## src/rtl/cnt_ctrl_pkg.sv

```systemverilog
`default_nettype none
// +--------------------------------------------------------------------+
// | cnt_ctrl_pkg : shared state type and mode constants for cnt_ctrl   |
// | Rev 1.0                                                            |
// +--------------------------------------------------------------------+
package cnt_ctrl_pkg;

    typedef enum logic [1:0] {
        IDLE = 2'd0,
        RUN  = 2'd1,
        DONE = 2'd2
    } cnt_state_t;

    localparam logic c_MODE_WRAP = 1'b0;
    localparam logic c_MODE_SAT  = 1'b1;

endpackage : cnt_ctrl_pkg
`default_nettype wire

```

## src/rtl/cnt_ctrl_arith.sv

```systemverilog
`default_nettype none
// +--------------------------------------------------------------------+
// | cnt_ctrl_arith : next-count datapath with wrap/saturate boundary   |
// | Rev 1.0                                                            |
// +--------------------------------------------------------------------+
module cnt_ctrl_arith
    import cnt_ctrl_pkg::*;
#(
    parameter int unsigned WIDTH   = 8,
    parameter int unsigned MAX_VAL = 2**WIDTH - 1
) (
    input  logic [WIDTH-1:0] cnt,
    input  logic [WIDTH-1:0] step,
    input  logic             up_dn,
    input  logic             mode,
    output logic [WIDTH-1:0] nxt,
    output logic             boundary,
    output logic             bnd_ovf,
    output logic             bnd_udf
);

    localparam logic [WIDTH:0] c_max_ext = (WIDTH+1)'(MAX_VAL);
    localparam logic [WIDTH:0] c_mod     = c_max_ext + (WIDTH+1)'(1);

    logic [WIDTH:0] w_sum;
    logic [WIDTH:0] w_gap;

    // One spare bit keeps cnt + step exact even when MAX_VAL is all ones.
    assign w_sum = {1'b0, cnt} + {1'b0, step};
    assign w_gap = {1'b0, step} - {1'b0, cnt};

    always_comb begin
        nxt      = cnt;
        boundary = 1'b0;
        bnd_ovf  = 1'b0;
        bnd_udf  = 1'b0;
        if (up_dn) begin
            if (w_sum > c_max_ext) begin
                boundary = 1'b1;
                bnd_ovf  = 1'b1;
                nxt      = (mode == c_MODE_SAT) ? c_max_ext[WIDTH-1:0]
                                                : WIDTH'(w_sum - c_mod);
            end else begin
                nxt = w_sum[WIDTH-1:0];
            end
        end else begin
            if (cnt < step) begin
                boundary = 1'b1;
                bnd_udf  = 1'b1;
                // cnt + (MAX_VAL+1) - step, rearranged so no term exceeds WIDTH+1 bits.
                nxt      = (mode == c_MODE_SAT) ? '0 : WIDTH'(c_mod - w_gap);
            end else begin
                nxt = cnt - step;
            end
        end
    end

endmodule : cnt_ctrl_arith
`default_nettype wire

```

## src/rtl/cnt_ctrl.sv

```systemverilog
`default_nettype none
// +--------------------------------------------------------------------+
// | cnt_ctrl : up/down counter with modulus, wrap/saturate, one-shot   |
// | Rev 1.0                                                            |
// +--------------------------------------------------------------------+
module cnt_ctrl
    import cnt_ctrl_pkg::*;
#(
    parameter int unsigned WIDTH    = 8,
    parameter int unsigned MAX_VAL  = 2**WIDTH - 1,
    parameter int unsigned RST_VAL  = 0,
    parameter bit          SAT_MODE = 1'b0
) (
    input  logic             clk,
    input  logic             rst_n,
    input  logic             start,
    input  logic             stop,
    input  logic             oneshot,
    input  logic             up_dn,
    input  logic [WIDTH-1:0] step,
    input  logic             en,
    input  logic             load,
    input  logic [WIDTH-1:0] load_val,
    input  logic             clr_flags,
    output logic [WIDTH-1:0] cnt,
    output logic             tc,
    output logic             ovf,
    output logic             udf,
    output logic             busy,
    output logic             done
);

    generate
        if (MAX_VAL < 1 || MAX_VAL > (2**WIDTH - 1)) begin : g_bad_max_val
            $error("cnt_ctrl: MAX_VAL out of range 1..2**WIDTH-1");
        end
        if (RST_VAL > MAX_VAL) begin : g_bad_rst_val
            $error("cnt_ctrl: RST_VAL exceeds MAX_VAL");
        end
    endgenerate

    localparam logic [WIDTH-1:0] c_max  = WIDTH'(MAX_VAL);
    localparam logic [WIDTH-1:0] c_rst  = WIDTH'(RST_VAL);
    localparam logic             c_mode = SAT_MODE ? c_MODE_SAT : c_MODE_WRAP;

    cnt_state_t       r_state;
    logic [WIDTH-1:0] r_cnt;
    logic             r_tc;
    logic             r_ovf;
    logic             r_udf;

    logic [WIDTH-1:0] w_step;
    logic [WIDTH-1:0] w_load_val;
    logic [WIDTH-1:0] w_nxt;
    logic             w_bnd;
    logic             w_bnd_ovf;
    logic             w_bnd_udf;
    logic             w_count_en;

    // Clamping keeps cnt inside 0..MAX_VAL, which the datapath relies on.
    assign w_step     = (step > c_max)     ? c_max : step;
    assign w_load_val = (load_val > c_max) ? c_max : load_val;
    assign w_count_en = (r_state == RUN) && en && (w_step != '0);

    cnt_ctrl_arith #(
        .WIDTH   (WIDTH),
        .MAX_VAL (MAX_VAL)
    ) u_arith (
        .cnt      (r_cnt),
        .step     (w_step),
        .up_dn    (up_dn),
        .mode     (c_mode),
        .nxt      (w_nxt),
        .boundary (w_bnd),
        .bnd_ovf  (w_bnd_ovf),
        .bnd_udf  (w_bnd_udf)
    );

    always_ff @(posedge clk) begin
        if (!rst_n) begin
            r_state <= IDLE;
            r_cnt   <= c_rst;
            r_tc    <= 1'b0;
            r_ovf   <= 1'b0;
            r_udf   <= 1'b0;
        end else begin
            r_tc <= 1'b0;
            if (clr_flags) begin
                r_ovf <= 1'b0;
                r_udf <= 1'b0;
            end
            if (load) begin
                r_cnt <= w_load_val;
            end else if (stop) begin
                r_state <= IDLE;
            end else if (start && (r_state != RUN)) begin
                r_state <= RUN;
                r_cnt   <= c_rst;
            end else if (w_count_en) begin
                r_cnt <= w_nxt;
                // Later assignments override a coincident clr_flags.
                if (w_bnd) begin
                    r_tc <= 1'b1;
                    if (w_bnd_ovf) r_ovf <= 1'b1;
                    if (w_bnd_udf) r_udf <= 1'b1;
                    if (oneshot)   r_state <= DONE;
                end
            end
        end
    end

    assign cnt  = r_cnt;
    assign tc   = r_tc;
    assign ovf  = r_ovf;
    assign udf  = r_udf;
    assign busy = (r_state == RUN);
    assign done = (r_state == DONE);

endmodule : cnt_ctrl
`default_nettype wire

```

## config.mk

```make
export PLATFORM = asap7
export DESIGN_NAME = cnt_ctrl
export DESIGN_NICKNAME = d
export VERILOG_FILES = /design/src/rtl/cnt_ctrl_pkg.sv /design/src/rtl/cnt_ctrl_arith.sv /design/src/rtl/cnt_ctrl.sv
export SDC_FILE = /design/constraint.sdc
export NUM_CORES = 1
export LEC_CHECK = 0
export ABC_AREA = 1
export BUFFER_PORTS_ARGS = -buffer_cell BUFx4_ASAP7_75t_R
export CAP_MARGIN = 20
export CORE_MARGIN = 1.5
export CORE_UTILIZATION = 29
export CORNER = BC
export DETAILED_ROUTE_END_ITERATION = 7
export GPL_TIMING_DRIVEN = 0
export PLACE_DENSITY = 0.54
export SKIP_LAST_GASP = 1
export SLEW_MARGIN = 25
export SYNTH_ARGS = -nofsm -noshare
export SYNTH_HDL_FRONTEND = slang
export SYNTH_SLANG_ARGS = --single-unit
```

## constraint.sdc

```tcl
# times in ps, capacitances in fF
create_clock -name clk -period 230 [get_ports clk]
set_input_delay 34.5 -clock clk [delete_from_list [all_inputs] [get_ports clk]]
set_output_delay 34.5 -clock clk [all_outputs]
set_load 5 [all_outputs]
```

# After elaboration in Yosys (flattened, before gate mapping)
# Cells that the tools add are included.
[totals] output_inout_bits=13 word_cells=62 inputBits=25 register_bits=13
[op_classes] eq_ne=4 order_cmp=2 n_reduce_logical=11 addsub=5 bitwise=3 muxes=32
[ops] operator="$mux W8" count=7
[ops] operator="$mux W1" count=20
[ops] operator="$sub A8 B8 Y8" count=2
[ops] operator="$reduce_bool A3 Y1" count=4
[ops] operator="$mux W2" count=5
[ops] operator="$add A8 B8 Y9" count=1
[ops] operator="$gt A9 B8 Y1 const B" count=1
[ops] operator="$lt A8 B8 Y1" count=1
[ops] operator="$reduce_bool A8 Y1" count=1
[ops] operator="$sub A1 B8 Y8 const A" count=1
[ops] operator="$sub A8 B1 Y8 const B" count=1
[ops] operator="$reduce_or A5 Y1" count=1
[ops] operator="$ne A2 B1 Y1 const B" count=2
[ops] operator="$reduce_and A4 Y1" count=1
[ops] operator="$logic_and A1 B1 Y1" count=3
[ops] operator="$not A1 Y1" count=3
[ops] operator="$eq A2 B1 Y1 const B" count=1
[ops] operator="$eq A2 B2 Y1 const B" count=1
[ops] operator="$reduce_and A2 Y1" count=1

# Logic depth before layout (Yosys ltp)
# Gate-level depths: netlist (run 1).
[depth] depth_word=10 ltp_mapped=12 ltp_nobuf=12

# Cells and area by module
# Synthesis (run 1) repeated with hierarchy kept, for this count alone.
[hier_totals] cells_unflattened=271 hier_area_um2=29.175
[modules_own_cells] mod="cnt_ctrl_arith" cells_each=147 seq_area_each_um2=0.000 instances=1 area_per_inst_um2=15.119
[modules_own_cells] mod="cnt_ctrl" cells_each=124 seq_area_each_um2=3.791 instances=1 area_per_inst_um2=14.055

# Worst setup path after synthesis (run 1)
# OpenSTA, ideal clock, no wires.
[synth_timing] kind="register to register" from="register r_cnt[0] (netlist: cnt[0])" to="register r_cnt[5] (netlist: cnt[5])" synth_period_minus_slack_ps=250.0 path_buffers=0 setup_time_ps=15.4 setup_slack_ps=-20.0 required_ps=214.6 arrival_ps=234.7 stages_incl_launch_ff=12 path_cell_list="DFFHQNx1 -> INVx1 -> AND2x2 -> FAx1 -> INVx1 -> FAx1 -> AOI21x1 -> OAI21x1 -> XOR2x2 -> AO21x1 -> AO21x1 -> AOI21x1"
[synth_between] elab_chain_cells=8 elab_cells_between_ends=14 classes_between="add/sub (5); order compare (2); mux (7)"
[synth_rtl] element="start, declared" line_no="cnt_ctrl.sv:47" source="logic [WIDTH-1:0] r_cnt;"
[synth_rtl] element="start signal, assigned" line_no="cnt_ctrl.sv:82" source="r_cnt <= c_rst;"
[synth_rtl] element="start signal, assigned" line_no="cnt_ctrl.sv:93" source="r_cnt <= w_load_val;"
[synth_rtl] element="start signal, assigned" line_no="cnt_ctrl.sv:98" source="r_cnt <= c_rst;"
[synth_rtl] element="$sub A8 B8 Y8 / $add A8 B8 Y9 (equally long branches)" line_no="cnt_ctrl_arith.sv:30, cnt_ctrl_arith.sv:29"
[synth_rtl] element="$sub A1 B8 Y8, or another cell as far along" line_no="cnt_ctrl_arith.sv:51" source="nxt = (mode == c_MODE_SAT) ? '0 : WIDTH'(c_mod - w_gap);"
[synth_rtl] element="$mux W8, on equally long branches" line_no="cnt_ctrl_arith.sv:47, cnt_ctrl_arith.sv:38"
[synth_rtl] element="$mux W8 (*)" line_no="cnt_ctrl_arith.sv:37" source="if (up_dn) begin"
[synth_rtl] element="$mux W8 (*)" line_no="cnt_ctrl.sv:99" source="end else if (w_count_en) begin"
[synth_rtl] element="$mux W8 (*)" line_no="cnt_ctrl.sv:96" source="end else if (start && (r_state != RUN)) begin"
[synth_rtl] element="$mux W8 (*)" line_no="cnt_ctrl.sv:94" source="end else if (stop) begin"
[synth_rtl] element="$mux W8 (*)" line_no="cnt_ctrl.sv:92" source="if (load) begin"
# Mark *: on every way between the ends. The rest lies on a longest branch, timed or not. The select of a mux whose other input is x is not followed.
# A chain may end at the register's enable or synchronous reset.

# Worst setup path after layout (run 1)
# Ends and elaborated chain as after synthesis.

==> report_table.html, run 1 <==
<table>
<tr><th>Metric</th><th>Value</th></tr>
<tr><th colspan="2">CTS</th></tr>
<tr><td>Clock tree from TritonCTS</td><td>done</td></tr>
<tr><td>Number of buffers added by the clock tree synthesis step</td><td>3</td></tr>
<tr><td>Number of sinks on the clock net</td><td>13</td></tr>
<tr><td>Number of levels the H-tree was split into</td><td>1</td></tr>
<tr><td>Clock transition at the register clock pins on the worst setup and hold paths after CTS</td><td>19 ps</td></tr>
<tr><td>Buffer cell driving the clock tree root</td><td>BUFx2_ASAP7_75t_R</td></tr>
<tr><td>Clock latency at the later pin of the worst-skew pair</td><td>31 ps</td></tr>
<tr><td>Clk buf depth</td><td>2</td></tr>
<tr><th colspan="2">Setup path</th></tr>
<tr><td>Critical Path Fanout Max</td><td>3</td></tr>
<tr><td>Reg2Reg Launch Point</td><td>cnt[0]</td></tr>
<tr><td>Worst-path cell with the longest stage delay</td><td>DFFHQNx1_ASAP7_75t_R</td></tr>
<tr><td>Startpoint of the worst setup timing path</td><td>cnt[0]</td></tr>
<tr><td>Endpoint class of the critical path</td><td>flip-flop</td></tr>
<tr><td>Critical Path Start Type</td><td>flip-flop</td></tr>
<tr><td>Arrival time reported for the critical path endpoint</td><td>255 ps</td></tr>
<tr><td>Category of the critical setup timing path</td><td>flip-flop to flip-flop</td></tr>
<tr><td>Ordered list of cells on the worst path</td><td>INVx2 -&gt; AND2x4 -&gt; FAx1 -&gt; INVx1 -&gt; FAx1 -&gt; AOI21x1 -&gt; OAI21x1 -&gt; XOR2x2 -&gt; AO21x1 -&gt; AO21x1 -&gt; AOI21x1</td></tr>
<tr><td>Worst path required time</td><td>254 ps</td></tr>
<tr><td>Critical Path Max Stage Delay</td><td>44 ps</td></tr>
<tr><th colspan="2">Synthesis</th></tr>
<tr><td>Async set-or-reset flop fraction in the synthesized netlist</td><td>0%</td></tr>
<tr><td>Post-synth net total</td><td>253</td></tr>
<tr><td>Number of warnings reported in the yosys synthesis log</td><td>1</td></tr>
<tr><td>Sequential share of the synthesized area</td><td>15.6%</td></tr>
<tr><td>Flops &amp; latches, synth</td><td>13</td></tr>
<tr><td>Cells after Synth</td><td>224</td></tr>
<tr><td>Most frequently used flop master after synthesis</td><td>DFFHQNx1_ASAP7_75t_R</td></tr>
<tr><td>Number of library cell types mapped by synthesis</td><td>30</td></tr>
<tr><td>Mean post-synth cell area</td><td>0.109 µm²</td></tr>
<tr><td>Post-Syn Area</td><td>24.3 µm²</td></tr>
<tr><th colspan="2">STA</th></tr>
<tr><td>Final worst clock skew</td><td>2.19 ps</td></tr>
<tr><td>Number of failing hold endpoints at the final stage</td><td>0</td></tr>
<tr><td>Final period utilization</td><td>100%</td></tr>
<tr><td>Setup TNS</td><td>-1.03 ps</td></tr>
<tr><td>Setup slack of the critical path after layout</td><td>-1.03 ps</td></tr>
<tr><td>Min Clock Period, post-route</td><td>231 ps</td></tr>
<tr><td>Pins over their slew limit</td><td>0</td></tr>
<tr><td>Slew at the pin closest to its max-slew limit</td><td>62.6 ps</td></tr>
<tr><td>Fmax</td><td>4330 MHz</td></tr>
<tr><td>Worst slew margin</td><td>80.4%</td></tr>
<tr><td>Count of endpoints failing setup in the final report</td><td>1</td></tr>
<tr><td>Unrepaired setup endpoints after global routing</td><td>yes</td></tr>
<tr><th colspan="2">Layout</th></tr>
<tr><td>Leading cell types in the layout, fill and taps excluded</td><td>INVx1_ASAP7_75t_R, BUFx4_ASAP7_75t_R, AOI21x1_ASAP7_75t_R, NOR2x1_ASAP7_75t_R, OAI21x1_ASAP7_75t_R</td></tr>
<tr><td>Ratio of cells with drive above 1 in the final layout</td><td>35.2%</td></tr>
<tr><td>Layout net count</td><td>297</td></tr>
<tr><td>Area growth from synthesis to layout</td><td>25.6%</td></tr>
<tr><td>Antenna cell count</td><td>0</td></tr>
<tr><td>Filler cells</td><td>448</td></tr>
<tr><th colspan="2">Outcome</th></tr>
<tr><td>Failing checks</td><td>negative setup slack</td></tr>
<tr><td>Run status</td><td>finished with violations</td></tr>
<tr><th colspan="2">Detailed routing</th></tr>
<tr><td>Detailed-routing iteration count for the pre-antenna-repair pass</td><td>2</td></tr>
<tr><td>DRC errors left</td><td>0</td></tr>
<tr><td>Routed length per placed instance</td><td>1.63 µm</td></tr>
<tr><td>Residual antenna-violating net count after detailed routing</td><td>0</td></tr>
<tr><td>Via-per-instance ratio</td><td>5.83</td></tr>
<tr><td>Routed via count</td><td>1942</td></tr>
<tr><td>DRC marker count from the first detailed-route iteration</td><td>12</td></tr>
<tr><td>Routed wire length</td><td>544 µm</td></tr>
<tr><th colspan="2">Global routing</th></tr>
<tr><td>First-pass GRT wire length</td><td>873 µm</td></tr>
<tr><td>Total global routing overflow</td><td>0</td></tr>
<tr><td>Vias in the first global route</td><td>1823</td></tr>
<tr><td>Total global-route track usage</td><td>4.52%</td></tr>
<tr><td>Pin count of the biggest net entering global routing</td><td>11</td></tr>
<tr><th colspan="2">Place</th></tr>
<tr><td>Half-perimeter wire length of the detailed placement result</td><td>481 µm</td></tr>
<tr><td>IO buf count</td><td>34</td></tr>
<tr><td>Routability congestion estimate</td><td>0.506</td></tr>
<tr><th colspan="2">Floorplanning</th></tr>
<tr><td>Core Rows</td><td>33</td></tr>
<tr><td>Initial Util</td><td>29.9%</td></tr>
<tr><td>Core Region</td><td>81.3 µm²</td></tr>
<tr><td>Width of the chip</td><td>12.2 µm</td></tr>
<tr><td>Number of top-level design ports</td><td>38</td></tr>
<tr><td>Die Ht</td><td>12.2 µm</td></tr>
<tr><td>Area of the die</td><td>148 µm²</td></tr>
<tr><th colspan="2">Pwr</th></tr>
<tr><td>PnR Total Power</td><td>366 µW</td></tr>
<tr><td>Static Leakage</td><td>0.0187 µW</td></tr>
<tr><td>Areal power density over the cells</td><td>12000 mW/mm²</td></tr>
<tr><td>Peak supply drop</td><td>0.00347 V</td></tr>
<tr><th colspan="2">Run</th></tr>
<tr><td>Number of maximum-capacitance constraint violations</td><td>0</td></tr>
<tr><th colspan="2">Worst hold path</th></tr>
<tr><td>Classification of the worst-slack hold path</td><td>input pin to flip-flop</td></tr>
<tr><td>Worst Min Path Start</td><td>clr_flags</td></tr>
</table>
==> metrics by stage <==
step | hold WS [ps] | std cells | utilization, % | setup WS (ps) | instance area (µm²)
after detailed placement | 43.7 | 324 | 36.7 | -14.5 | 29.8
after global routing | 10.7 | 333 | 37.6 | -12.2 | 30.5
after CTS | 12.4 | 332 | 37.5 | -1.97 | 30.5
after floorplan | 30.3 | 224 | - | -7.13 | 24.4
after global placement | 43.6 | 324 | 36.7 | -15.9 | 29.8
final | 13.3 | 333 | 37.6 | -1.03 | 30.5
==> cell type report <==
cell class | count | area, µm² | area share (%)
Clock buffer | 4 | 0.292 | 0.955
Sequential cell | 13 | 3.79 | 12.4
Multi-Input combinational cell | 158 | 17.5 | 57.3
Timing Repair Buffer | 39 | 3.91 | 12.8
Buffer | 10 | 1.04 | 3.39
Inverter | 43 | 2.08 | 6.83
Tap cell | 66 | 1.92 | 6.30
==> cell usage after synthesis, drive strengths merged (4+ instances only) <==
library cell  instances  area, µm²
AOI21                28       3.27
DFFHQN               13       3.79
OAI21                21       2.45
INV                  43       2.04
FA                    4      0.816
AND2                  8      0.700
NAND2                19       1.72
XNOR2                 6      0.977
OA21                 10       1.02
BUF                  10       1.04
NOR2                 25       2.30
XOR2                  5      0.802
AO22                  4      0.525
AO21                 17       1.49
==> layer usage <==
metal	GRT usage, %	share of wire, %	wire, µm
M7	0	0	0
M6	0	0	0
M5	1.71	5.3	29
M4	1.39	5.3	29
M3	8.26	45	244
M2	10.7	44	240
==> logic make-up (layout without fill, tap and decap cells) <==
| group | Yosys count | in the layout | synth area share (%) |
|---|---|---|---|
| xor gates and xnor gates | 11 | 11 | 7.31 |
| DFF | 13 | 13 | 15.6 |
| buffers and inverters | 53 | 96 | 12.6 |
| AOI/OAI and AO/OA | 82 | 82 | 37.2 |
| adders and majority gates | 5 | 5 | 3.90 |
| and+or+nand+nor | 60 | 60 | 23.4 |
==> worst paths after layout <==
path	end	cells after the start	slack (ps)
setup / recovery	cnt[5]	11	-1
hold / removal	udf	2	13
setup reg to reg	cnt[5]	11	-1
hold reg to reg	r_state[1]	1	44
==> registers in the layout, summed over array words and instances, names as in the netlist <==
register,count
cnt,8
tc,1
r_state,2
udf,1
ovf,1
==> worst max-delay path: cells and delay by family, from the launching register on <==
family | cells | cell delay (ps)
adders and majority gates | 2 | 50
and+or+nand+nor | 1 | 14
xor gates and xnor gates | 1 | 22
AOI/OAI and AO/OA | 5 | 68
DFF | 1 | 44
buffers and inverters | 2 | 25
==> report_power, final <==
group	switching [µW]	internal, µW	total, µW
Combinational	120	96.8	217
Sequential	5.18	91.5	96.7
Clock	29.1	23.2	52.3
==> what timing repair did <==
| action | in CTS | in global routing |
|---|---|---|
| setup buffers | 4 | 1 |
| setup endpoints to repair | 3 | 2 |
| gates resized for setup | 0 | 0 |
| hold buffers | 0 | 0 |
| pin swaps | 4 | 6 |
| gates cloned | 0 | 0 |
(Power assumes the default switching activity.)
==> inputs of run 2 (changes only) <==
--- a/config.mk
+++ b/config.mk
@@ -5,15 +5,14 @@
 export SDC_FILE = /design/constraint.sdc
 export NUM_CORES = 1
 export LEC_CHECK = 0
-export ABC_AREA = 1
 export BUFFER_PORTS_ARGS = -buffer_cell BUFx4_ASAP7_75t_R
 export CAP_MARGIN = 20
 export CORE_MARGIN = 1.5
-export CORE_UTILIZATION = 29
+export CORE_UTILIZATION = 49
 export CORNER = BC
 export DETAILED_ROUTE_END_ITERATION = 7
 export GPL_TIMING_DRIVEN = 0
-export PLACE_DENSITY = 0.54
+export PLACE_DENSITY = 0.81
 export SKIP_LAST_GASP = 1
 export SLEW_MARGIN = 25
 export SYNTH_ARGS = -nofsm -noshare
==> report_table.html, run 2 <==
<table>
<tr><th>Metric</th><th>Value</th></tr>
<tr><th colspan="2">Outcome</th></tr>
<tr><td>Run status</td><td>finished with violations (unchanged)</td></tr>
<tr><td>Failing checks</td><td>negative setup slack (unchanged)</td></tr>
<tr><th colspan="2">Pwr</th></tr>
<tr><td>Relative contribution of combinational cells to total power</td><td>54.3% (was 59.3%)</td></tr>
<tr><td>Relative contribution of sequential cells to total power</td><td>29.5% (was 26.4%)</td></tr>
<tr><td>PnR Total Power</td><td>331 µW (was 366 µW)</td></tr>
<tr><td>Share of total power consumed by net switching</td><td>36.7% (was 42.2%)</td></tr>
<tr><td>Design internal power</td><td>209 µW (was 212 µW)</td></tr>
<tr><td>Static Leakage</td><td>0.0169 µW (was 0.0187 µW)</td></tr>
<tr><td>Reported net switching power</td><td>121 µW (was 154 µW)</td></tr>
<tr><td>Areal power density over the cells</td><td>12600 mW/mm² (was 12000 mW/mm²)</td></tr>
<tr><td>Peak supply drop</td><td>0.00307 V (was 0.00347 V)</td></tr>
<tr><td>Clock power frac</td><td>16.2% (was 14.3%)</td></tr>
<tr><th colspan="2">Synthesis</th></tr>
<tr><td>Cell with the most instances after synthesis</td><td>INVx1_ASAP7_75t_R (unchanged)</td></tr>
<tr><td>Async set-or-reset flop fraction in the synthesized netlist</td><td>0% (unchanged)</td></tr>
<tr><td>Fraction of synthesized cell area taken by the top area cell type</td><td>18.5% (was 15.6%)</td></tr>
<tr><td>Most frequently used flop master after synthesis</td><td>DFFHQNx1_ASAP7_75t_R (unchanged)</td></tr>
<tr><td>Number of warnings reported in the yosys synthesis log</td><td>1 (unchanged)</td></tr>
<tr><td>Synth top area cells</td><td>DFFHQNx1_ASAP7_75t_R, AO221x1_ASAP7_75t_R, AO21x1_ASAP7_75t_R (was DFFHQNx1_ASAP7_75t_R, AOI21x1_ASAP7_75t_R, OAI21x1_ASAP7_75t_R)</td></tr>
<tr><td>Post-synth net total</td><td>203 (was 253)</td></tr>
<tr><td>Mean post-synth cell area</td><td>0.118 µm² (was 0.109 µm²)</td></tr>
<tr><td>Cell accounting for the most synthesized area</td><td>DFFHQNx1_ASAP7_75t_R (unchanged)</td></tr>
<tr><td>Sequential share of the synthesized area</td><td>18.5% (was 15.6%)</td></tr>
<tr><td>Flops &amp; latches, synth</td><td>13 (unchanged)</td></tr>
<tr><td>Number of library cell types mapped by synthesis</td><td>39 (was 30)</td></tr>
<tr><td>Cells after Synth</td><td>174 (was 224)</td></tr>
<tr><td>Post-Syn Area</td><td>20.5 µm² (was 24.3 µm²)</td></tr>
<tr><td>Most instantiated cells after synthesis</td><td>INVx1_ASAP7_75t_R, AO21x1_ASAP7_75t_R, DFFHQNx1_ASAP7_75t_R (was INVx1_ASAP7_75t_R, AOI21x1_ASAP7_75t_R, NOR2x1_ASAP7_75t_R)</td></tr>
<tr><th colspan="2">STA</th></tr>
<tr><td>Count of endpoints failing setup in the final report</td><td>5 (was 1)</td></tr>
<tr><td>Slew at the pin closest to its max-slew limit</td><td>44.3 ps (was 62.6 ps)</td></tr>
<tr><td>Worst slew margin</td><td>86.2% (was 80.4%)</td></tr>
<tr><td>Pins over their slew limit</td><td>0 (unchanged)</td></tr>
<tr><td>Final period utilization</td><td>106% (was 100%)</td></tr>
<tr><td>Final worst clock skew</td><td>2.04 ps (was 2.19 ps)</td></tr>
<tr><td>Number of failing hold endpoints at the final stage</td><td>0 (unchanged)</td></tr>
<tr><td>Setup slack of the critical path after layout</td><td>-12.9 ps (was -1.03 ps)</td></tr>
<tr><td>Fmax</td><td>4120 MHz (was 4330 MHz)</td></tr>
<tr><td>Min Clock Period, post-route</td><td>243 ps (was 231 ps)</td></tr>
<tr><td>Unrepaired setup endpoints after global routing</td><td>yes (unchanged)</td></tr>
<tr><th colspan="2">Setup path</th></tr>
<tr><td>Worst path required time</td><td>256 ps (was 254 ps)</td></tr>
<tr><td>Depth of the worst register-to-register path</td><td>11 (unchanged)</td></tr>
<tr><td>Critical Path Sink</td><td>cnt[7] (was cnt[5])</td></tr>
<tr><td>Ordered list of cells on the worst path</td><td>INVx2 -&gt; AND2x4 -&gt; FAx1 -&gt; INVx1 -&gt; FAx1 -&gt; AO21x1 -&gt; AO221x1 -&gt; NAND2x1 -&gt; XNOR2x2 -&gt; AND3x1 -&gt; OA31x2 (was INVx2 -&gt; AND2x4 -&gt; FAx1 -&gt; INVx1 -&gt; FAx1 -&gt; AOI21x1 -&gt; OAI21x1 -&gt; XOR2x2 -&gt; AO21x1 -&gt; AO21x1 -&gt; AOI21x1)</td></tr>
<tr><td>Endpoint class of the critical path</td><td>flip-flop (unchanged)</td></tr>
<tr><td>Worst-path cell with the longest stage delay</td><td>DFFHQNx1_ASAP7_75t_R (unchanged)</td></tr>
<tr><td>Critical Path Fanout Max</td><td>3 (unchanged)</td></tr>
<tr><td>Critical Path Max Stage Delay</td><td>46 ps (was 44 ps)</td></tr>
<tr><td>Reg2Reg Launch Point</td><td>cnt[0] (unchanged)</td></tr>
<tr><td>Setup slack of the worst register-to-register path</td><td>-13 ps (was -1 ps)</td></tr>
<tr><td>Arrival time reported for the critical path endpoint</td><td>269 ps (was 255 ps)</td></tr>
<tr><td>R2r endpoint</td><td>cnt[7] (was cnt[5])</td></tr>
<tr><td>Startpoint of the worst setup timing path</td><td>cnt[0] (unchanged)</td></tr>
<tr><td>Category of the critical setup timing path</td><td>flip-flop to flip-flop (unchanged)</td></tr>
<tr><td>Most frequent cell on the critical path</td><td>FAx1_ASAP7_75t_R</td></tr>
<tr><td>Critical Path Start Type</td><td>flip-flop (unchanged)</td></tr>
<tr><th colspan="2">Floorplanning</th></tr>
<tr><td>Initial Util</td><td>51.5% (was 29.9%)</td></tr>
<tr><td>Core Region</td><td>39.9 µm² (was 81.3 µm²)</td></tr>
<tr><td>Area of the die</td><td>89.8 µm² (was 148 µm²)</td></tr>
<tr><td>Die Ht</td><td>9.47 µm (was 12.2 µm)</td></tr>
<tr><td>Core Rows</td><td>23 (was 33)</td></tr>
<tr><td>Number of top-level design ports</td><td>38 (unchanged)</td></tr>
<tr><td>Width of the chip</td><td>9.47 µm (was 12.2 µm)</td></tr>
<tr><th colspan="2">CTS</th></tr>
<tr><td>Clock transition at the register clock pins on the worst setup and hold paths after CTS</td><td>19 ps (about the same)</td></tr>
<tr><td>Clock latency at the later pin of the worst-skew pair</td><td>32 ps (was 31 ps)</td></tr>
<tr><td>Clock tree from TritonCTS</td><td>done (unchanged)</td></tr>
<tr><td>Number of levels the H-tree was split into</td><td>1 (unchanged)</td></tr>
<tr><td>Number of buffers added by the clock tree synthesis step</td><td>3 (unchanged)</td></tr>
<tr><td>Count of hold buffers inserted by post-cts repair</td><td>0 (unchanged)</td></tr>
<tr><td>Buffer cell driving the clock tree root</td><td>BUFx2_ASAP7_75t_R (unchanged)</td></tr>
<tr><td>Count of cells resized by post-cts repair</td><td>0 (unchanged)</td></tr>
<tr><td>Clk buf depth</td><td>2 (unchanged)</td></tr>
<tr><td>Number of sinks on the clock net</td><td>13 (unchanged)</td></tr>
<tr><th colspan="2">Layout</th></tr>
<tr><td>Seq. cell area</td><td>3.79 µm² (unchanged)</td></tr>
<tr><td>Area growth from synthesis to layout</td><td>27.4% (was 25.6%)</td></tr>
<tr><td>Area of the multi-input gates</td><td>14.7 µm² (was 17.5 µm²)</td></tr>
<tr><td>Filler cells</td><td>244 (was 448)</td></tr>
<tr><td>Max reg flops</td><td>8 (unchanged)</td></tr>
<tr><td>Antenna cell count</td><td>0 (unchanged)</td></tr>
<tr><td>Ratio of cells with drive above 1 in the final layout</td><td>49.8% (was 35.2%)</td></tr>
<tr><td>Leading cell types in the layout, fill and taps excluded</td><td>BUFx4_ASAP7_75t_R, INVx1_ASAP7_75t_R, AO21x1_ASAP7_75t_R, DFFHQNx1_ASAP7_75t_R, OR3x1_ASAP7_75t_R (was INVx1_ASAP7_75t_R, BUFx4_ASAP7_75t_R, AOI21x1_ASAP7_75t_R, NOR2x1_ASAP7_75t_R, OAI21x1_ASAP7_75t_R)</td></tr>
<tr><td>Area of all placed cells without fillers</td><td>26.2 µm² (was 30.5 µm²)</td></tr>
<tr><td>Layout net count</td><td>247 (was 297)</td></tr>
<tr><td>Most common library cell in the layout ignoring fill and taps</td><td>BUFx4_ASAP7_75t_R</td></tr>
<tr><th colspan="2">Global routing</th></tr>
<tr><td>Vias in the first global route</td><td>1729 (was 1823)</td></tr>
<tr><td>Total global-route track usage</td><td>7.01% (was 4.52%)</td></tr>
<tr><td>Pin count of the biggest net entering global routing</td><td>11 (unchanged)</td></tr>
<tr><td>First-pass GRT wire length</td><td>808 µm (was 873 µm)</td></tr>
<tr><td>Total global routing overflow</td><td>0 (unchanged)</td></tr>
<tr><th colspan="2">Place</th></tr>
<tr><td>Total cell area at the placement stage</td><td>25.4 µm² (was 29.8 µm²)</td></tr>
<tr><td>Half-perimeter wire length of the detailed placement result</td><td>413 µm (was 481 µm)</td></tr>
<tr><td>IO buf count</td><td>34 (unchanged)</td></tr>
<tr><td>Routability congestion estimate</td><td>0.513 (was 0.506)</td></tr>
<tr><th colspan="2">Detailed routing</th></tr>
<tr><td>Routed length per placed instance</td><td>1.94 µm (was 1.63 µm)</td></tr>
<tr><td>DRC errors left</td><td>0 (unchanged)</td></tr>
<tr><td>DRC marker count from the first detailed-route iteration</td><td>84 (was 12)</td></tr>
<tr><td>Detailed-routing iteration count for the pre-antenna-repair pass</td><td>4 (was 2)</td></tr>
<tr><td>Routed via count</td><td>1812 (was 1942)</td></tr>
<tr><td>Via-per-instance ratio</td><td>6.89 (was 5.83)</td></tr>
<tr><td>Routed wire length</td><td>510 µm (was 544 µm)</td></tr>
<tr><td>Residual antenna-violating net count after detailed routing</td><td>0 (unchanged)</td></tr>
<tr><th colspan="2">Run</th></tr>
<tr><td>Number of maximum-capacitance constraint violations</td><td>0 (unchanged)</td></tr>
<tr><th colspan="2">Worst hold path</th></tr>
<tr><td>Classification of the worst-slack hold path</td><td>input pin to flip-flop (unchanged)</td></tr>
</table>
==> run 2: cell types whose count changed in the layout (fill, tap and decap cells not counted), moves of 4 or more <==
cell,change
AND3x2_ASAP7_75t_R,+4
AO221x1_ASAP7_75t_R,+9
AOI21x1_ASAP7_75t_R,-25
BUFx2_ASAP7_75t_R,+5
INVx1_ASAP7_75t_R,-10
NAND2x1_ASAP7_75t_R,-9
NOR2x1_ASAP7_75t_R,-21
OA211x2_ASAP7_75t_R,+6
OAI21x1_ASAP7_75t_R,-18
OR3x1_ASAP7_75t_R,+11
==> run 2: cell families (layout without fill, tap and decap cells) <==
group | count (synthesis) | count (layout) | share of synthesized area [%]
compound gates | 58 | 58 | 35.6
fa+ha+maj | 7 | 7 | 5.89
buf+inv | 39 | 82 | 10.2
simple gates | 46 | 46 | 21.2
xor+xnor | 11 | 11 | 8.66
flops | 13 | 13 | 18.5
==> run 2: worst max-delay path, delay by kind of cell, from the launching register on <==
kind / cells / cell delay, ps
AOI/OAI and AO/OA: 3 / 64
xor gates and xnor gates: 1 / 22
adders and majority gates: 2 / 35
buffers and inverters: 2 / 25
DFF: 1 / 46
and+or+nand+nor: 3 / 44
==> run 2: stage by stage <==
| stage | TNS [ps] | util [%] | cells | hold WS (ps) | setup WS [ps] |
|---|---|---|---|---|---|
| 2_1_floorplan | -50.1 | - | 174 | 40.6 | -20.6 |
| 3_3_place_gp | -65.3 | 63.8 | 254 | 45.5 | -21.8 |
| 3_5_place_dp | -74.6 | 63.8 | 254 | 45.9 | -25.1 |
| 4_1_cts | -37.5 | 65.1 | 261 | 22.6 | -11.8 |
| 5_1_grt | -80.0 | 65.6 | 263 | 22.2 | -20.9 |
| 6_report | -44.8 | 65.6 | 263 | 22.6 | -12.9 |
==> run 2: worst min-delay path by stage <==
stage	slack [ps]	end	start	cells after the start
5_1_grt	22	r_state[0]	stop	3
2_1_floorplan	41	r_state[0]	stop	2
6_report	23	r_state[0]	stop	3
3_5_place_dp	46	ovf	ovf	2
3_3_place_gp	45	ovf	ovf	2
4_1_cts	23	r_state[0]	stop	3
==> run 2: layout make-up <==
| cell class | count | area share, % |
|---|---|---|
| sequential | 13 | 14.5 |
| clock buffer | 4 | 1.11 |
| inverter | 29 | 5.13 |
| buffer | 10 | 3.01 |
| multi-input combinational | 122 | 56.2 |
| timing repair buffer | 39 | 14.9 |
| tap | 46 | 5.13 |
==> run 2: power groups by stage <==
stage | clock [µW] | combinational (µW) | sequential [µW]
after global placement | 0 | 173 | 100
after detailed placement | 0 | 175 | 100
after floorplan | 0 | 138 | 99.8
after CTS | 53.7 | 178 | 97.4
after global routing | 56.6 | 186 | 97.7
final | 53.7 | 179 | 97.4
==> run 2: timing repair <==
| action | CTS | global route |
|---|---|---|
| setup endpoints to repair | 4 | 6 |
| pin swaps | 9 | 6 |
| setup buffers | 3 | 2 |
==> run 2: routing by layer <==
metal	global-route usage (%)	part of all wire, %	wire, µm	vias to the layer above
M7	0	0	0	-
M6	0	0	0	0
M5	2.00	4.3	22	0
M4	2.62	12	61	19
M3	14.8	50	253	138
M2	14.4	34	173	962
M1	-	-	-	693
==> inputs of run 3 (changes only) <==
--- a/config.mk
+++ b/config.mk
@@ -7,6 +7,7 @@
 export LEC_CHECK = 0
 export BUFFER_PORTS_ARGS = -buffer_cell BUFx4_ASAP7_75t_R
 export CAP_MARGIN = 20
+export CORE_ASPECT_RATIO = 2
 export CORE_MARGIN = 1.5
 export CORE_UTILIZATION = 49
 export CORNER = BC
==> report_table.html, run 3 (synthesis results as in run 2) <==
<table>
<tr><th>Metric</th><th>Value</th></tr>
<tr><th colspan="2">Detailed routing</th></tr>
<tr><td>Routed wire length</td><td>518 µm (was 510 µm)</td></tr>
<tr><td>DRC marker count from the first detailed-route iteration</td><td>50 (was 84)</td></tr>
<tr><td>DRC errors left</td><td>0 (unchanged)</td></tr>
<tr><td>Routed via count</td><td>1824 (was 1812)</td></tr>
<tr><td>Residual antenna-violating net count after detailed routing</td><td>0 (unchanged)</td></tr>
<tr><td>Via-per-instance ratio</td><td>6.47 (was 6.89)</td></tr>
<tr><td>Routed length per placed instance</td><td>1.84 µm (was 1.94 µm)</td></tr>
<tr><td>Detailed-routing iteration count for the pre-antenna-repair pass</td><td>4 (unchanged)</td></tr>
<tr><th colspan="2">Worst hold path</th></tr>
<tr><td>Cells on Worst Hold Path</td><td>3 (unchanged)</td></tr>
<tr><td>Worst Min Path Start</td><td>stop (unchanged)</td></tr>
<tr><td>Worst hold endpoint</td><td>r_state[0] (unchanged)</td></tr>
<tr><td>Classification of the worst-slack hold path</td><td>input pin to flip-flop (unchanged)</td></tr>
<tr><th colspan="2">Layout</th></tr>
<tr><td>Layout net count</td><td>246 (was 247)</td></tr>
<tr><td>Leading cell types in the layout, fill and taps excluded</td><td>BUFx4_ASAP7_75t_R, INVx1_ASAP7_75t_R, AO21x1_ASAP7_75t_R, DFFHQNx1_ASAP7_75t_R, OR3x1_ASAP7_75t_R (unchanged)</td></tr>
<tr><td>Antenna cell count</td><td>0 (unchanged)</td></tr>
<tr><td>Ratio of cells with drive above 1 in the final layout</td><td>49.5% (was 49.8%)</td></tr>
<tr><td>Area growth from synthesis to layout</td><td>29.8% (was 27.4%)</td></tr>
<tr><td>Filler cells</td><td>237 (was 244)</td></tr>
<tr><td>Most common library cell in the layout ignoring fill and taps</td><td>BUFx4_ASAP7_75t_R (unchanged)</td></tr>
<tr><td>Max reg flops</td><td>8 (unchanged)</td></tr>
<tr><th colspan="2">Setup path</th></tr>
<tr><td>Endpoint class of the critical path</td><td>flip-flop (unchanged)</td></tr>
<tr><td>Worst path required time</td><td>254 ps (was 256 ps)</td></tr>
<tr><td>Critical Path Start Type</td><td>flip-flop (unchanged)</td></tr>
<tr><td>Arrival time reported for the critical path endpoint</td><td>275 ps (was 269 ps)</td></tr>
<tr><td>R2r endpoint</td><td>cnt[5] (was cnt[7])</td></tr>
<tr><td>Depth of the worst register-to-register path</td><td>11 (unchanged)</td></tr>
<tr><td>Critical Path Fanout Max</td><td>3 (unchanged)</td></tr>
<tr><td>Category of the critical setup timing path</td><td>flip-flop to flip-flop (unchanged)</td></tr>
<tr><td>Setup slack of the worst register-to-register path</td><td>-21 ps (was -13 ps)</td></tr>
<tr><td>Ordered list of cells on the worst path</td><td>INVx2 -&gt; AND2x4 -&gt; FAx1 -&gt; INVx1 -&gt; FAx1 -&gt; AO21x1 -&gt; AO22x1 -&gt; AO21x1 -&gt; XNOR2x2 -&gt; AO221x1 -&gt; AND3x2 (was INVx2 -&gt; AND2x4 -&gt; FAx1 -&gt; INVx1 -&gt; FAx1 -&gt; AO21x1 -&gt; AO221x1 -&gt; NAND2x1 -&gt; XNOR2x2 -&gt; AND3x1 -&gt; OA31x2)</td></tr>
<tr><td>Reg2Reg Launch Point</td><td>cnt[0] (unchanged)</td></tr>
<tr><td>Critical Path Max Stage Delay</td><td>46 ps (about the same)</td></tr>
<tr><td>Worst-path cell with the longest stage delay</td><td>DFFHQNx1_ASAP7_75t_R (unchanged)</td></tr>
<tr><th colspan="2">Outcome</th></tr>
<tr><td>Run status</td><td>finished with violations (unchanged)</td></tr>
<tr><td>Failing checks</td><td>negative setup slack (unchanged)</td></tr>
<tr><th colspan="2">Floorplanning</th></tr>
<tr><td>Width of the chip</td><td>7.58 µm (was 9.47 µm)</td></tr>
<tr><td>Core Region</td><td>40.4 µm² (was 39.9 µm²)</td></tr>
<tr><td>Area of the die</td><td>92.1 µm² (was 89.8 µm²)</td></tr>
<tr><td>Die Ht</td><td>12.2 µm (was 9.47 µm)</td></tr>
<tr><td>Number of top-level design ports</td><td>38 (unchanged)</td></tr>
<tr><td>Initial Util</td><td>50.8% (was 51.5%)</td></tr>
<tr><td>Core Rows</td><td>33 (was 23)</td></tr>
<tr><th colspan="2">Place</th></tr>
<tr><td>Routability congestion estimate</td><td>0.541 (was 0.513)</td></tr>
<tr><td>Half-perimeter wire length of the detailed placement result</td><td>427 µm (was 413 µm)</td></tr>
<tr><td>IO buf count</td><td>34 (unchanged)</td></tr>
<tr><th colspan="2">STA</th></tr>
<tr><td>Count of endpoints failing setup in the final report</td><td>3 (was 5)</td></tr>
<tr><td>Unrepaired setup endpoints after global routing</td><td>yes (unchanged)</td></tr>
<tr><td>Worst slew margin</td><td>86.0% (was 86.2%)</td></tr>
<tr><td>Number of failing hold endpoints at the final stage</td><td>0 (unchanged)</td></tr>
<tr><td>Final worst clock skew</td><td>1.96 ps (was 2.04 ps)</td></tr>
<tr><td>Minimum hold slack</td><td>23.5 ps (was 22.6 ps)</td></tr>
<tr><td>Pins over their slew limit</td><td>0 (unchanged)</td></tr>
<tr><td>Slew at the pin closest to its max-slew limit</td><td>44.8 ps (was 44.3 ps)</td></tr>
<tr><td>Fmax</td><td>3990 MHz (was 4120 MHz)</td></tr>
<tr><td>Setup TNS</td><td>-42.7 ps (was -44.8 ps)</td></tr>
<tr><td>Setup slack of the critical path after layout</td><td>-20.6 ps (was -12.9 ps)</td></tr>
<tr><td>Final period utilization</td><td>109% (was 106%)</td></tr>
<tr><td>Min Clock Period, post-route</td><td>251 ps (was 243 ps)</td></tr>
<tr><th colspan="2">Pwr</th></tr>
<tr><td>Peak supply drop</td><td>0.00441 V (was 0.00307 V)</td></tr>
<tr><td>Static Leakage</td><td>0.0168 µW (was 0.0169 µW)</td></tr>
<tr><td>Areal power density over the cells</td><td>12400 mW/mm² (was 12600 mW/mm²)</td></tr>
<tr><th colspan="2">Global routing</th></tr>
<tr><td>Pin count of the biggest net entering global routing</td><td>11 (unchanged)</td></tr>
<tr><td>First-pass GRT wire length</td><td>840 µm (was 808 µm)</td></tr>
<tr><td>Total global-route track usage</td><td>6.84% (was 7.01%)</td></tr>
<tr><td>Total global routing overflow</td><td>0 (unchanged)</td></tr>
<tr><td>Vias in the first global route</td><td>1771 (was 1729)</td></tr>
<tr><th colspan="2">CTS</th></tr>
<tr><td>Number of sinks on the clock net</td><td>13 (unchanged)</td></tr>
<tr><td>Clk buf depth</td><td>2 (unchanged)</td></tr>
<tr><td>Clock tree from TritonCTS</td><td>done (unchanged)</td></tr>
<tr><td>Number of levels the H-tree was split into</td><td>1 (unchanged)</td></tr>
<tr><td>Clock transition at the register clock pins on the worst setup and hold paths after CTS</td><td>18 ps (was 19 ps)</td></tr>
<tr><td>Count of hold buffers inserted by post-cts repair</td><td>0 (unchanged)</td></tr>
<tr><td>Clock latency at the later pin of the worst-skew pair</td><td>31 ps (was 32 ps)</td></tr>
<tr><td>Count of cells resized by post-cts repair</td><td>0 (unchanged)</td></tr>
<tr><td>Number of buffers added by the clock tree synthesis step</td><td>3 (unchanged)</td></tr>
<tr><td>Buffer cell driving the clock tree root</td><td>BUFx2_ASAP7_75t_R (unchanged)</td></tr>
<tr><th colspan="2">Run</th></tr>
<tr><td>Number of maximum-capacitance constraint violations</td><td>0 (unchanged)</td></tr>
</table>
[run 3: worst max path at each step]
stage / start / cells past startpoint / end / slack (ps)
after global routing: cnt[0] / 11 / cnt[5] / -28
final: cnt[0] / 11 / cnt[5] / -21
after floorplan: cnt[0] / 11 / cnt[5] / -21
after CTS: cnt[0] / 11 / cnt[5] / -19
after global placement: step[0] / 11 / cnt[7] / -23
after detailed placement: cnt[0] / 11 / cnt[5] / -26
[run 3: per-layer routing]
layer  routed length, µm  share of wire (%)  vias up  track usage, %
M1                     -                  -      692               -
M2                   159                 31      976            12.3
M3                   298                 58      134            16.7
M4                    37                7.1       22           0.845
M5                    23                4.4        0            2.57
M6                     0                  0        0               0
M7                     0                  0        -               0
[run 3: timing repair]
item / in CTS / in global routing
setup endpoints to repair: 3 / 6
cloned: 0 / 0
setup buffers: 2 / 2
pin swaps: 2 / 4
[run 3: cell type report]
cell class	instances	area (µm²)	area share, %
timing repair buffer	38	3.82	14.3
tap	66	1.92	7.22
multi-input combinational	122	14.7	55.2
inverter	29	1.34	5.03
clock buffer	4	0.292	1.09
buffer	10	0.787	2.95
sequential	13	3.79	14.2
[run 3: per-stage QoR]
stage                     utilization, %  cell area [µm²]  power [µW]  std cells  setup slack (ps)
after floorplan                        -             20.6         238        174             -20.6
after global placement              64.4             26.0         274        274             -22.8
after detailed placement            64.4             26.0         276        274             -26.1
after CTS                           65.5             26.5         328        280             -18.8
after global routing                66.0             26.7         339        282             -28.3
final                               66.0             26.7         330        282             -20.6
[run 3: worst max-delay path: cells and delay by family, from the launching register on]
| family | cells | cell delay, ps |
|---|---|---|
| buf+inv | 2 | 23 |
| xor+xnor | 1 | 21 |
| compound gates | 4 | 71 |
| flops | 1 | 46 |
| simple gates | 2 | 36 |
| fa+ha+maj | 2 | 45 |
[run 3: report_power, final]
| group | total [µW] | internal [µW] | switching (µW) |
|---|---|---|---|
| clock | 52.7 | 23.2 | 29.6 |
| sequential | 97.3 | 91.8 | 5.48 |
| combinational | 180 | 94.2 | 85.4 |
| total | 330 | 209 | 120 |
